## src/rtl/random_vector_engine.sv

```systemverilog
// LFSR stimulus generator with settle timer, MISR response compaction and a valid/ready capture stream.
// One vector per SETTLE_CYCLES+1 cycles at full rate; EMIT holds stimulus and response while resp_ready is low.
module random_vector_engine #(
  parameter int                   IN_WIDTH      = 32,
  parameter int                   OUT_WIDTH     = 32,
  parameter int                   NUM_TESTS     = 10000,
  parameter int                   SETTLE_CYCLES = 1,
  parameter logic [IN_WIDTH-1:0]  LFSR_TAPS     = IN_WIDTH'(32'h80200003),
  parameter logic [OUT_WIDTH-1:0] MISR_TAPS     = OUT_WIDTH'(32'h04C11DB7),
  parameter logic [IN_WIDTH-1:0]  SEED          = IN_WIDTH'(1)
) (
  input  logic                 clk,
  input  logic                 rst_n,
  input  logic                 start,
  input  logic                 abort,
  input  logic                 seed_load,
  input  logic [IN_WIDTH-1:0]  seed,
  output logic [IN_WIDTH-1:0]  dut_in,
  input  logic [OUT_WIDTH-1:0] dut_out,
  output logic                 resp_valid,
  input  logic                 resp_ready,
  output logic [OUT_WIDTH-1:0] resp_data,
  output logic                 busy,
  output logic                 done,
  output logic [OUT_WIDTH-1:0] signature,
  output logic [31:0]          test_count
);

  localparam int CW = (SETTLE_CYCLES > 1) ? $clog2(SETTLE_CYCLES) : 1;
  localparam logic [CW-1:0] CNT_LOAD = CW'(SETTLE_CYCLES - 1);
  // An all-zero LFSR would never leave zero, so zero seeds are replaced by 1.
  localparam logic [IN_WIDTH-1:0] RESET_LFSR = (SEED == '0) ? IN_WIDTH'(1) : SEED;

  typedef enum logic [1:0] {IDLE, SETTLE, EMIT, DONE} state_t;

  state_t               r_state, w_next_state;
  logic [IN_WIDTH-1:0]  r_lfsr, r_dut_in;
  logic [OUT_WIDTH-1:0] r_misr, r_resp_data;
  logic [CW-1:0]        r_cnt;
  logic [31:0]          r_test_count;

  logic                 w_idle_like, w_last_settle, w_handshake, w_final;
  logic [IN_WIDTH-1:0]  w_cur_lfsr, w_lfsr_step;
  logic [OUT_WIDTH-1:0] w_misr_step;
  logic [31:0]          w_count_inc;

  always_comb begin
    w_idle_like   = (r_state == IDLE) || (r_state == DONE);
    w_last_settle = (r_state == SETTLE) && (r_cnt == '0);
    w_handshake   = (r_state == EMIT) && resp_ready;
    w_count_inc   = r_test_count + 32'd1;
    w_final       = (w_count_inc == 32'(NUM_TESTS));
    w_lfsr_step   = {r_lfsr[IN_WIDTH-2:0], 1'b0} ^ (r_lfsr[IN_WIDTH-1] ? LFSR_TAPS : '0);
    w_misr_step   = {r_misr[OUT_WIDTH-2:0], 1'b0} ^ (r_misr[OUT_WIDTH-1] ? MISR_TAPS : '0) ^ dut_out;
    // A seed loaded alongside start must be the first vector of that run.
    w_cur_lfsr    = r_lfsr;
    if (seed_load && w_idle_like && !abort) begin
      w_cur_lfsr = (seed == '0) ? IN_WIDTH'(1) : seed;
    end
  end

  always_comb begin
    w_next_state = r_state;
    if (abort) begin
      w_next_state = IDLE;
    end else begin
      case (r_state)
        IDLE, DONE: if (start) w_next_state = SETTLE;
        SETTLE:     if (w_last_settle) w_next_state = EMIT;
        EMIT:       if (w_handshake) w_next_state = w_final ? DONE : SETTLE;
        default:    w_next_state = IDLE;
      endcase
    end
  end

  always_ff @(posedge clk or negedge rst_n) begin
    if (!rst_n) begin
      r_state <= IDLE;
    end else begin
      r_state <= w_next_state;
    end
  end

  always_ff @(posedge clk or negedge rst_n) begin
    if (!rst_n) begin
      r_lfsr       <= RESET_LFSR;
      r_dut_in     <= '0;
      r_misr       <= '0;
      r_resp_data  <= '0;
      r_cnt        <= '0;
      r_test_count <= '0;
    end else if (!abort) begin
      case (r_state)
        IDLE, DONE: begin
          r_lfsr <= w_cur_lfsr;
          if (start) begin
            r_dut_in     <= w_cur_lfsr;
            r_misr       <= '0;
            r_test_count <= '0;
            r_cnt        <= CNT_LOAD;
          end
        end
        SETTLE: begin
          if (r_cnt == '0) begin
            r_resp_data <= dut_out;
            r_misr      <= w_misr_step;
          end else begin
            r_cnt <= r_cnt - CW'(1);
          end
        end
        EMIT: begin
          if (resp_ready) begin
            r_test_count <= w_count_inc;
            // The last vector of a run stays in the LFSR; the next run resumes from it.
            if (!w_final) begin
              r_lfsr   <= w_lfsr_step;
              r_dut_in <= w_lfsr_step;
              r_cnt    <= CNT_LOAD;
            end
          end
        end
        default: ;
      endcase
    end
  end

  assign dut_in     = r_dut_in;
  assign resp_data  = r_resp_data;
  assign resp_valid = (r_state == EMIT);
  assign busy       = (r_state == SETTLE) || (r_state == EMIT);
  assign done       = (r_state == DONE);
  assign signature  = r_misr;
  assign test_count = r_test_count;

endmodule

```

## config.mk

```make
export PLATFORM = ihp-sg13g2
export DESIGN_NAME = random_vector_engine
export DESIGN_NICKNAME = d
export VERILOG_FILES = /design/src/rtl/random_vector_engine.sv
export SDC_FILE = /design/constraint.sdc
export NUM_CORES = 1
export LEC_CHECK = 0
export BUFFER_PORTS_ARGS = -buffer_cell sg13g2_buf_2
export CAP_MARGIN = 20
export CORE_UTILIZATION = 35
export DETAILED_ROUTE_END_ITERATION = 8
export PLACE_DENSITY = 0.53
export SKIP_LAST_GASP = 1
export SLEW_MARGIN = 25
export SYNTH_ARGS = -nofsm -noshare
export SYNTH_HDL_FRONTEND = slang
export SYNTH_SLANG_ARGS = --single-unit
```

## constraint.sdc

```tcl
create_clock -name clk -period 2.4 [get_ports clk]
set_clock_uncertainty 0.15 [all_clocks]
set_input_delay 0 -clock clk [delete_from_list [all_inputs] [get_ports clk]]
set_output_delay 0 -clock clk [all_outputs]
set_load 0.02 [all_outputs]
```

[Word-level counts from Yosys, hierarchy flattened]
Index checks and enable logic that the tools add are counted.
Operators by class
  bitwise gates (word level): 5
  mux-type cells: 25
  $add $sub $neg: 2
  reductions and logical operators: 19
  multipliers: 0
  divide/modulo/power cells: 0
  order comparisons: 0
  eq/ne operators: 11
  shift-type cells: 0
Operators by type and width (number)
  $mux 32: 9
  $pmux 32 s2: 4
  $xor 32x32->32: 2
  $add 32x1->32 const B: 1
  $eq 32x14->1 const B: 1
  $logic_not 32->1: 1
  $xor 32x27->32: 1
  $mux 27: 1
  $reduce_and 4->1: 4
  $mux 2: 5
  $ne 2x2->1 const B: 3
  $ne 3x3->1 const B: 2
  $pmux 2 s3: 1
  $reduce_and 3->1: 2
  $reduce_and 5->1: 1
  $eq 2x2->1 const B: 2
  $logic_and 1x1->1: 4
  $mux 1: 4
  $reduce_bool 2->1: 2
  $ne 3x2->1 const B: 1
  $pmux 1 s3: 1
  $eq 2x1->1 const B: 1
  $logic_not 2->1: 1
  $logic_or 1x1->1: 2
  5 further kinds: 6
Word-level totals
  RAM bits: 0
  input bits: 70
  latch bits: 0
  ROM bits: 0
  memories kept: 0
  word-level logic and storage cells: 69
  register bits after elaboration: 163

[Logic depth before layout (Yosys ltp)]
Gate-level depths: netlist of run 1.
  word-level depth: 7
  gate-level depth with buffers: 11
  depth with buffers taken out: 8

[Worst setup path after synthesis of run 1]
OpenSTA, ideal clock, no wires.
  path kind: reg-to-reg
  start: register r_test_count[1], in the netlist test_count[1]
  end: register r_lfsr[0]
  stages on the path, launching flop included: 11
  setup time: 0.122 ns
  path slack: 0.440 ns
  data arrival time: 1.687 ns
  period minus slack after synthesis: 1.960 ns
  cells stage by stage: dfrbpq_1 -> buf_8 -> and4_1 -> nand2_1 -> nor4_2 -> mux2_2 -> or4_2 -> nand4_1 -> buf_8 -> buf_16 -> mux2_1
On the way
  word-level cells in the longest chain between the ends: 4
Ends and longest elaborated chain
  start, declared: line 40  | logic [31:0] r_test_count;
  start signal, assigned: line 113  | r_test_count <= w_count_inc;
  $add 32x1->32: line 51  | w_count_inc = r_test_count + 32'd1;
  $eq 32x14->1: line 52  | w_final = (w_count_inc == 32'(NUM_TESTS));
  $ne 2x2->1 (no line)
  $reduce_and 4->1 (no line)
  end signal, assigned: line 95  | r_lfsr <= w_cur_lfsr;
  end signal, assigned: line 116  | r_lfsr <= w_lfsr_step;
  end, declared: line 37  | logic [IN_WIDTH-1:0] r_lfsr, r_dut_in;
No other way between the ends.
A chain may end at the register's enable or synchronous reset.

[Worst setup path after layout of run 1]
  start: register r_test_count[1], in the netlist test_count[1]
  end: register r_lfsr[23]
Same word-level chain as after synthesis.

==> results.sh, run 1 <==
export IMPL_area_delta_synth_final_pct=30.2
export IMPL_first_pass_iters=4
export IMPL_io_pins=201
export IMPL_via_count=6680
export IMPL_ir_worst_vdd_mv=6.49
export IMPL_final_hold_violation_count=0
export IMPL_avgSynthCellArea_um2=19.6
export IMPL_initial_core_util=0.353
export IMPL_postRouteAntennaNets=0
export IMPL_overflow=0
export IMPL_synth_main_ff_cell="dfrbpq_1"
export IMPL_drv_slew=0
export IMPL_rsz0062_at_grt="no"
export IMPL_cts_root_buffer="buf_8"
export IMPL_grt_max_degree=17
export IMPL_synthesis_area_um2=14800
export IMPL_clockBufferDepth=3
export IMPL_vias_per_cell=5.99
export IMPL_fin_area_um2=19300
export IMPL_die_w_um=241
export IMPL_wire_per_inst_um=30.5
export IMPL_setup_viol_count_final=0
export IMPL_drv_fanout=1
export IMPL_drtIter0Drc=291
export IMPL_tritoncts="built"
export IMPL_yosys_area_top_type_share=0.536
export IMPL_cp_start_kind="register"
export IMPL_power_density_nw_per_um2=493
export IMPL_failed_checks="max-fanout violations"
export IMPL_worst_hold_path_type="input pin to register"
export IMPL_synth_common_cells="dfrbpq_1, mux2_1, nand2_1"
export IMPL_nNetsFinal=1185
export IMPL_arrival_ns=2.26
export IMPL_clk_pin_slew_worst_paths_ns=0.03
export IMPL_yosysTopAreaCell="dfrbpq_1"
export IMPL_synth_warnings=1
export IMPL_place_area_um2=16600
export IMPL_htreeDepth=5
export IMPL_numClockSinks=162
export IMPL_endpoint_kind="register"
export IMPL_p_leak_nw=1560
export IMPL_clock_latency_ns=0.37
export IMPL_yosysMostFrequentCell="dfrbpq_1"
export IMPL_grt_total_usage=0.0782
export IMPL_nFillCells=2449
export IMPL_worstPathRequired_ns=2.50
export IMPL_tightestPinTransition_ns=0.542
export IMPL_period_share=0.901
export IMPL_fp_dieArea_um2=58000
export IMPL_row_count=54
export IMPL_diodes=0
export IMPL_netlist_cell_type_count=36
export IMPL_dpl_hpwl_mm=25.6
export IMPL_cts_made_buffers=49
export IMPL_synth_seq_cells=162
export IMPL_crit_type="register to register"
export IMPL_antenna_found_initial=0
export IMPL_synth_area_leaders="dfrbpq_1, mux2_1, nand2_1"
export IMPL_pre_cts_ws_ns=0.156
export IMPL_drive_gt1_frac=0.247
export IMPL_status="complete, but fails checks"
export IMPL_wl_mm=34.0
export IMPL_grt_pass1_vias=7281
export IMPL_synth_nets=826
export IMPL_die_y_um=241
export IMPL_core_area_um2=41900
export IMPL_grt_first_pass_wirelength_mm=51.9
export IMPL_crit_fanout=8
export IMPL_fmax_mhz=462
export IMPL_io_buffers=200
export IMPL_slew_headroom=0.784
export IMPL_place_congestion=0.541
export IMPL_nWellTaps=0
export IMPL_synth_cells=756
export IMPL_yosysSeqAreaShare=0.536
export IMPL_setup_slack_ns=0.237
export IMPL_setup_tns_final_ns=0
export IMPL_drc_errors=0
export IMPL_min_period_ns=2.16
export IMPL_cap_viol_max_count=0
sequential cells by signal, summed over array words and instances (netlist names):
signal	count
signature	32
resp_data	32
test_count	32
r_lfsr	32
dut_in	32
r_state	2
where the power goes:
part	internal [W]	switching, W
sequential	0.00464	0.000316
combinational	0.000835	0.000816
clock	0.00198	0.000921
total	0.00745	0.00205
critical path, cell delays in order, from the launching register on:
cell and delay, ns:
dfrbpq_1 0.25, nand4_1 0.13, buf_1 0.16, nor3_1 0.17, mux2_1 0.21, or4_1 0.16
or4_2 0.23, nand4_1 0.06, buf_4 0.14, buf_1 0.18, mux2_1 0.20
what timing repair did:
action | CTS | global route
setup endpoints to repair | 0 | 8
hold buffers | 71 | 0
setup buffers | 0 | 1
resized for setup | 0 | 0
hold endpoints to repair | 153 | 0
logic make-up after synthesis:
logic type                share of synthesized area
and+or+nand+nor                               0.136
DFF                                           0.536
AOI/OAI and AO/OA                             0.105
muxes                                         0.120
buffers and inverters                        0.0544
xor gates and xnor gates                     0.0480
layer usage:
layer	part of all wire	routed length [um]	GRT usage
Metal5	0	0	0
Metal3	0.49	16500	0.136
Metal2	0.51	17200	0.180
Metal4	0.0084	287	0
stage by stage:
stage                     hold WS [ns]  power (W)  std cells   util
after floorplan                -0.0695    0.00590        756      -
after global placement          0.0527    0.00657        992  0.396
after detailed placement        0.0555    0.00657        992  0.396
after CTS                      0.00853    0.00957       1114  0.460
after global routing           0.00629    0.00990       1115  0.460
final                           0.0452    0.00951       1115  0.460
cell usage in the layout, fill, tap and decap left out, types with 31 or more instances in the layout:
cell type and n:
buf_2 208, dfrbpq_1 162, mux2_1 97, nand2_1 93, buf_1 87, dlygate4sd3_1 71
o21ai_1 58, nor3_1 42, a21o_1 38, xnor2_1 35, buf_8 33, a22oi_1 31
cell type report:
cell class,instances,area (um2),area share
clock buffer,49,1500,0.0780
clock inverter,2,10.9,0.000564
inverter,12,70.8,0.00367
multi-input combinational,523,6070,0.315
sequential,162,7940,0.411
timing repair buffer,367,3690,0.191
worst paths after layout:
check	end	slack [ns]	cells after the start	start
max	r_lfsr[23]	0.24	10	test_count[1]
min	resp_data[30]	0.05	3	dut_out[30]
max reg2reg	r_lfsr[23]	0.24	10	test_count[1]
min reg2reg	resp_data[24]	0.16	1	resp_data[24]
max in group asynchronous	resp_data[7]	1.19	5	rst_n
min in group asynchronous	dut_in[24]	0.12	2	rst_n
Power figures use the tool's default switching activity.
==> inputs of run 2 (changes only) <==
CORE_UTILIZATION = 55   (was 35)
PLACE_DENSITY = 0.81   (was 0.53)
==> run 2 against run 1 <==
  * The flow still finishes with violations (max-fanout violations)
  * Total power up 0.38%
  * Worst setup slack got worse by 0.079 ns
  * Die area shrank 32%
  * First-iteration DRC count increased by 98%
  * Final cell count fell by 0.27%
  * Hold slack improved by 0.0020 ns
  * Clock power barely moved
  * Final area about the same
  * Clock-buffer cell count unchanged
  * Maximum frequency shrank 3.5%
  * Highest routed layer unchanged
==> results.sh, run 2 (same netlist as run 1, synthesis figures left out) <==
export IMPL_status="complete, but fails checks"
export IMPL_failed_checks="max-fanout violations"
export IMPL_p_sw_w=0.00208
export IMPL_wire_per_inst_um=30.9
export IMPL_place_congestion=0.542
export IMPL_worst_hold_path_type="input pin to register"
export IMPL_drv_fanout=1
export IMPL_fp_dieArea_um2=39600
export IMPL_worstPathRequired_ns=2.50
export IMPL_numClockSinks=162
export IMPL_cp_start_kind="register"
export IMPL_critPathMaxStageDelay_ns=0.32
export IMPL_wl_mm=34.3
export IMPL_cts_root_buffer="buf_8"
export IMPL_final_common_cell="buf_2"
export IMPL_power_density_nw_per_um2=494
export IMPL_wl_metal3_mm=14.8
export IMPL_clock_latency_ns=0.37
export IMPL_grt_pass1_vias=7135
export IMPL_io_buffers=200
export IMPL_fmax_mhz=446
export IMPL_overflow=0
export IMPL_final_hold_violation_count=0
export IMPL_rsz0062_at_grt="no"
export IMPL_min_period_ns=2.24
export IMPL_endpoint_kind="register"
export IMPL_nFillCells=1075
export IMPL_tightestPinTransition_ns=0.453
export IMPL_io_pins=201
export IMPL_nWellTaps=0
export IMPL_setup_tns_final_ns=0
export IMPL_reg2reg_depth=7
export IMPL_drt_metal2_wl_mm=17.9
export IMPL_cts_setup_buffers=0
export IMPL_die_w_um=199
export IMPL_setup_viol_count_final=0
export IMPL_die_y_um=199
export IMPL_tritoncts="built"
export IMPL_clockBufferDepth=3
export IMPL_p_seq_frac=0.522
export IMPL_area_delta_synth_final_pct=30.3
export IMPL_period_share=0.934
export IMPL_p_leak_nw=635
export IMPL_p_int_w=0.00746
export IMPL_slowest_stage="nor4_2"
export IMPL_metal4RoutedLength_mm=1.72
export IMPL_initial_core_util=0.557
export IMPL_nNetsFinal=1182
export IMPL_pwr_share_clk=0.301
export IMPL_grt_max_degree=17
export IMPL_comb_power_share=0.178
export IMPL_first_pass_iters=5
export IMPL_via_count=7029
export IMPL_row_count=43
export IMPL_holdPathStages=3
export IMPL_diodes=0
export IMPL_mostFrequentLayoutCells="buf_2, dfrbpq_1, mux2_1, nand2_1, buf_1"
export IMPL_hold_end="resp_data[25]"
export IMPL_grt_total_usage=0.115
export IMPL_crit_fanout=8
export IMPL_power_w=0.00954
export IMPL_slew_headroom=0.819
export IMPL_drive_gt1_frac=0.246
export IMPL_path_buf_inv=1
export IMPL_clk_pin_slew_worst_paths_ns=0.03
export IMPL_crit_chain="nand4_1, nor4_2, mux2_2, or4_2, nand2_2, buf_1, mux2_1"
export IMPL_critical_path_top_delay_family="simple AND/OR/NAND/NOR gates"
export IMPL_grt_first_pass_wirelength_mm=51.8
export IMPL_drtIter0Drc=575
export IMPL_arrival_ns=2.34
export IMPL_worstHoldStart="dut_out[25]"
export IMPL_postRouteAntennaNets=0
export IMPL_antenna_found_initial=0
export IMPL_r2r_setup_slack_ns=0.16
export IMPL_cap_viol_max_count=0
export IMPL_drv_slew=0
export IMPL_cts_made_buffers=49
export IMPL_reg2reg_from="test_count[7]"
export IMPL_ir_worst_vdd_mv=4.50
export IMPL_dpl_hpwl_mm=23.7
export IMPL_crit_type="register to register"
export IMPL_core_area_um2=26600
export IMPL_p_sw_frac=0.218
export IMPL_reg2reg_to="dut_in[23]"
export IMPL_htreeDepth=5
export IMPL_vias_per_cell=6.32
export IMPL_drc_errors=0
==> run 2: how the worst max path moves through the flow <==
stage                     cells past startpoint          to     startpoint  slack, ns
after global routing                          9   r_lfsr[4]  test_count[7]       0.04
final                                         7  dut_in[23]  test_count[7]       0.16
after CTS                                     7  dut_in[21]  test_count[7]       0.19
after floorplan                              10   r_lfsr[0]  test_count[1]       0.44
after detailed placement                      7  dut_in[31]  test_count[7]       0.20
after global placement                        8  dut_in[10]  test_count[7]       0.25
==> run 2: power groups by stage <==
stage                     combinational [W]  sequential (W)  clock (W)
after floorplan                    0.000749         0.00515          0
after CTS                           0.00168         0.00497    0.00288
after global routing                0.00182         0.00505    0.00301
final                               0.00169         0.00498    0.00287
after detailed placement            0.00159         0.00498          0
after global placement              0.00155         0.00498          0
==> run 2: worst min-delay path, delay by kind of cell <==
family | cells | cell delay, ns
buffers and inverters | 2 | 0.42
muxes | 1 | 0.09
==> run 2: area by class of cell <==
| class | count | area [um2] | area share |
|---|---|---|---|
| Clock inverter | 2 | 10.9 | 0.000564 |
| Sequential cell | 162 | 7940 | 0.411 |
| Clock buffer | 49 | 1500 | 0.0779 |
| Timing Repair Buffer | 364 | 3710 | 0.192 |
| Inverter | 12 | 70.8 | 0.00367 |
| Multi-Input combinational cell | 523 | 6070 | 0.315 |
==> run 2: per-layer routing <==
| layer | part of all wire | vias up | track usage |
|---|---|---|---|
| Metal1 | - | 3517 | - |
| Metal2 | 0.52 | 3294 | 0.291 |
| Metal3 | 0.43 | 218 | 0.174 |
| Metal4 | 0.050 | 0 | 0.00750 |
| Metal5 | 0 | - | 0 |
==> run 2: timing repair <==
action | in CTS | in global routing
hold endpoints to repair | 172 | 0
resized for setup | 0 | 0
hold buffers | 71 | 0
==> run 2: metrics by stage <==
stage | instances | cell area, um2 | utilization | hold WS, ns | worst slack, ns
floorplan | 756 | 14800 | - | -0.0695 | 0.440
global placement | 990 | 16600 | 0.625 | 0.0529 | 0.252
detailed placement | 990 | 16600 | 0.625 | 0.0537 | 0.198
CTS | 1112 | 19300 | 0.726 | 0.0277 | 0.186
global route | 1112 | 19300 | 0.726 | 0.0276 | 0.0397
finish | 1112 | 19300 | 0.726 | 0.0472 | 0.159
==> inputs of run 3 (changes only) <==
CORE_MARGIN = 24   (was unset)
CORE_UTILIZATION = 56   (was 55)
CTS_BUF_LIST = sg13g2_buf_8   (was unset)
PLACE_DENSITY = 0.83   (was 0.81)
==> run 3 against run 2 <==
  * The run still ends with max-fanout violations unresolved
  * Core utilization grew 0.79 points
  * Worst setup slack lost 0.033 ns
  * Non-clock buffer count shrank 3
  * Flip-flop and latch count is the same
  * Critical path type unchanged
  * Largest power group unchanged
  * Highest routed layer unchanged
==> results.sh, run 3 (same netlist as run 1, synthesis figures left out) <==
export IMPL_status="complete, but fails checks"
export IMPL_failed_checks="max-fanout violations"
export IMPL_initial_core_util=0.575
export IMPL_pwr_share_clk=0.257
export IMPL_p_seq_frac=0.554
export IMPL_final_common_cell="buf_2"
export IMPL_p_leak_nw=598
export IMPL_endpoint_kind="register"
export IMPL_drc_errors=0
export IMPL_die_y_um=211
export IMPL_crit_type="register to register"
export IMPL_io_pins=201
export IMPL_nFillCells=1032
export IMPL_metal4RoutedLength_mm=1.20
export IMPL_fin_area_um2=18900
export IMPL_antenna_found_initial=0
export IMPL_nWellTaps=0
export IMPL_period_share=0.948
export IMPL_drv_slew=0
export IMPL_startpoint="test_count[1]"
export IMPL_power_density_nw_per_um2=475
export IMPL_place_congestion=0.598
export IMPL_cts_resized=0
export IMPL_slew_headroom=0.822
export IMPL_setup_slack_ns=0.125
export IMPL_wl_mm=35.0
export IMPL_drv_fanout=1
export IMPL_cts_made_buffers=49
export IMPL_fmax_mhz=440
export IMPL_hold_end="resp_data[25]"
export IMPL_nNetsFinal=1179
export IMPL_numClockSinks=162
export IMPL_diodes=0
export IMPL_die_w_um=211
export IMPL_critPathMaxStageDelay_ns=0.28
export IMPL_drive_gt1_frac=0.243
export IMPL_p_sw_frac=0.224
export IMPL_pre_cts_ws_ns=0.157
export IMPL_fp_dieArea_um2=44400
export IMPL_wire_per_inst_um=31.6
export IMPL_place_area_um2=16600
export IMPL_first_pass_iters=4
export IMPL_setup_viol_count_final=0
export IMPL_row_count=42
export IMPL_htreeDepth=5
export IMPL_grt_pass1_vias=7175
export IMPL_worst_hold_path_type="input pin to register"
export IMPL_clockBufferDepth=3
export IMPL_comb_power_share=0.189
export IMPL_p_int_w=0.00696
export IMPL_cts_root_buffer="buf_8"
export IMPL_drtIter0Drc=501
export IMPL_grt_total_usage=0.103
export IMPL_tritoncts="built"
export IMPL_p_sw_w=0.00202
export IMPL_slowest_stage="or4_2"
export IMPL_cts_setup_buffers=0
export IMPL_worstHoldStart="dut_out[25]"
export IMPL_reg2reg_depth=10
export IMPL_clock_latency_ns=0.31
export IMPL_ir_worst_vdd_mv=5.21
export IMPL_multi_input_area_um2=6070
export IMPL_tightestPinTransition_ns=0.447
export IMPL_arrival_ns=2.31
export IMPL_final_instance_count_excl_fill=1109
export IMPL_crit_chain="nand4_1, buf_1, nor4_2, and4_2, a21oi_2, or4_2, nand4_1, buf_2, buf_1, mux2_1"
export IMPL_area_delta_synth_final_pct=27.5
export IMPL_grt_max_degree=17
export IMPL_regArea_um2=7940
export IMPL_setup_tns_final_ns=0
export IMPL_cp_start_kind="register"
export IMPL_holdPathStages=3
export IMPL_rsz0062_at_grt="no"
export IMPL_clk_pin_slew_worst_paths_ns=0.02
export IMPL_core_area_um2=25800
export IMPL_reg2reg_to="r_lfsr[0]"
export IMPL_wl_metal3_mm=15.4
export IMPL_crit_fanout=8
export IMPL_dp_cells=989
export IMPL_overflow=0
export IMPL_grt_first_pass_wirelength_mm=52.8
export IMPL_cap_viol_max_count=0
export IMPL_drt_metal2_wl_mm=18.4
export IMPL_r2r_setup_slack_ns=0.13
export IMPL_final_hold_violation_count=0
export IMPL_dpl_hpwl_mm=25.2
export IMPL_mostFrequentLayoutCells="buf_2, dfrbpq_1, mux2_1, nand2_1, buf_1"
export IMPL_reg2reg_from="test_count[1]"
export IMPL_worstPathRequired_ns=2.43
export IMPL_postRouteAntennaNets=0
export IMPL_min_period_ns=2.27
export IMPL_via_count=7029
export IMPL_vias_per_cell=6.34
export IMPL_io_buffers=200
export IMPL_ctsHoldBuffers=69
[run 3: cell types whose count changed in the layout (fill, tap and decap cells not counted), sizes merged]
cell         delta
dlygate4sd3     -2
buf             -1
[run 3: cell type report]
| type | count | area share |
|---|---|---|
| flip-flops and latches | 162 | 0.420 |
| multi-input cells | 523 | 0.321 |
| repair buffers | 361 | 0.193 |
| clock buffers | 49 | 0.0612 |
| inverters | 12 | 0.00375 |
| clock inverters | 2 | 0.000576 |
[run 3: metrics by stage]
stage | hold slack, ns | util | total power [W]
4_1_cts | 0.0936 | 0.733 | 0.00896
6_report | 0.118 | 0.733 | 0.00898
3_3_place_gp | 0.0537 | 0.644 | 0.00653
2_1_floorplan | -0.0695 | - | 0.00590
3_5_place_dp | 0.0560 | 0.644 | 0.00659
5_1_grt | 0.0942 | 0.733 | 0.00930
[run 3: worst max-delay path by stage]
| stage | to | slack (ns) | cells after the start |
|---|---|---|---|
| final | r_lfsr[0] | 0.13 | 10 |
| after global routing | r_lfsr[12] | 0.03 | 10 |
| after CTS | r_lfsr[13] | 0.15 | 10 |
| after detailed placement | r_lfsr[13] | 0.16 | 10 |
| after global placement | r_lfsr[12] | 0.21 | 10 |
| after floorplan | r_lfsr[0] | 0.44 | 10 |
[run 3: critical path: cells and delay by family, from the launching register on]
kind	cells	cell delay, ns
compound gates	1	0.04
buf+inv	3	0.55
flops	1	0.25
mux	1	0.21
simple gates	5	0.95
[run 3: power groups by stage]
stage | clock, W | combinational, W | sequential, W
floorplan | 0 | 0.000749 | 0.00515
global placement | 0 | 0.00157 | 0.00497
detailed placement | 0 | 0.00160 | 0.00499
CTS | 0.00231 | 0.00168 | 0.00497
global route | 0.00244 | 0.00183 | 0.00503
finish | 0.00230 | 0.00170 | 0.00498
[run 3: metal layers]
| metal | GRT usage | share of wire |
|---|---|---|
| Metal3 | 0.161 | 0.44 |
| Metal4 | 0.00118 | 0.034 |
| Metal5 | 0 | 0 |
| Metal2 | 0.261 | 0.53 |
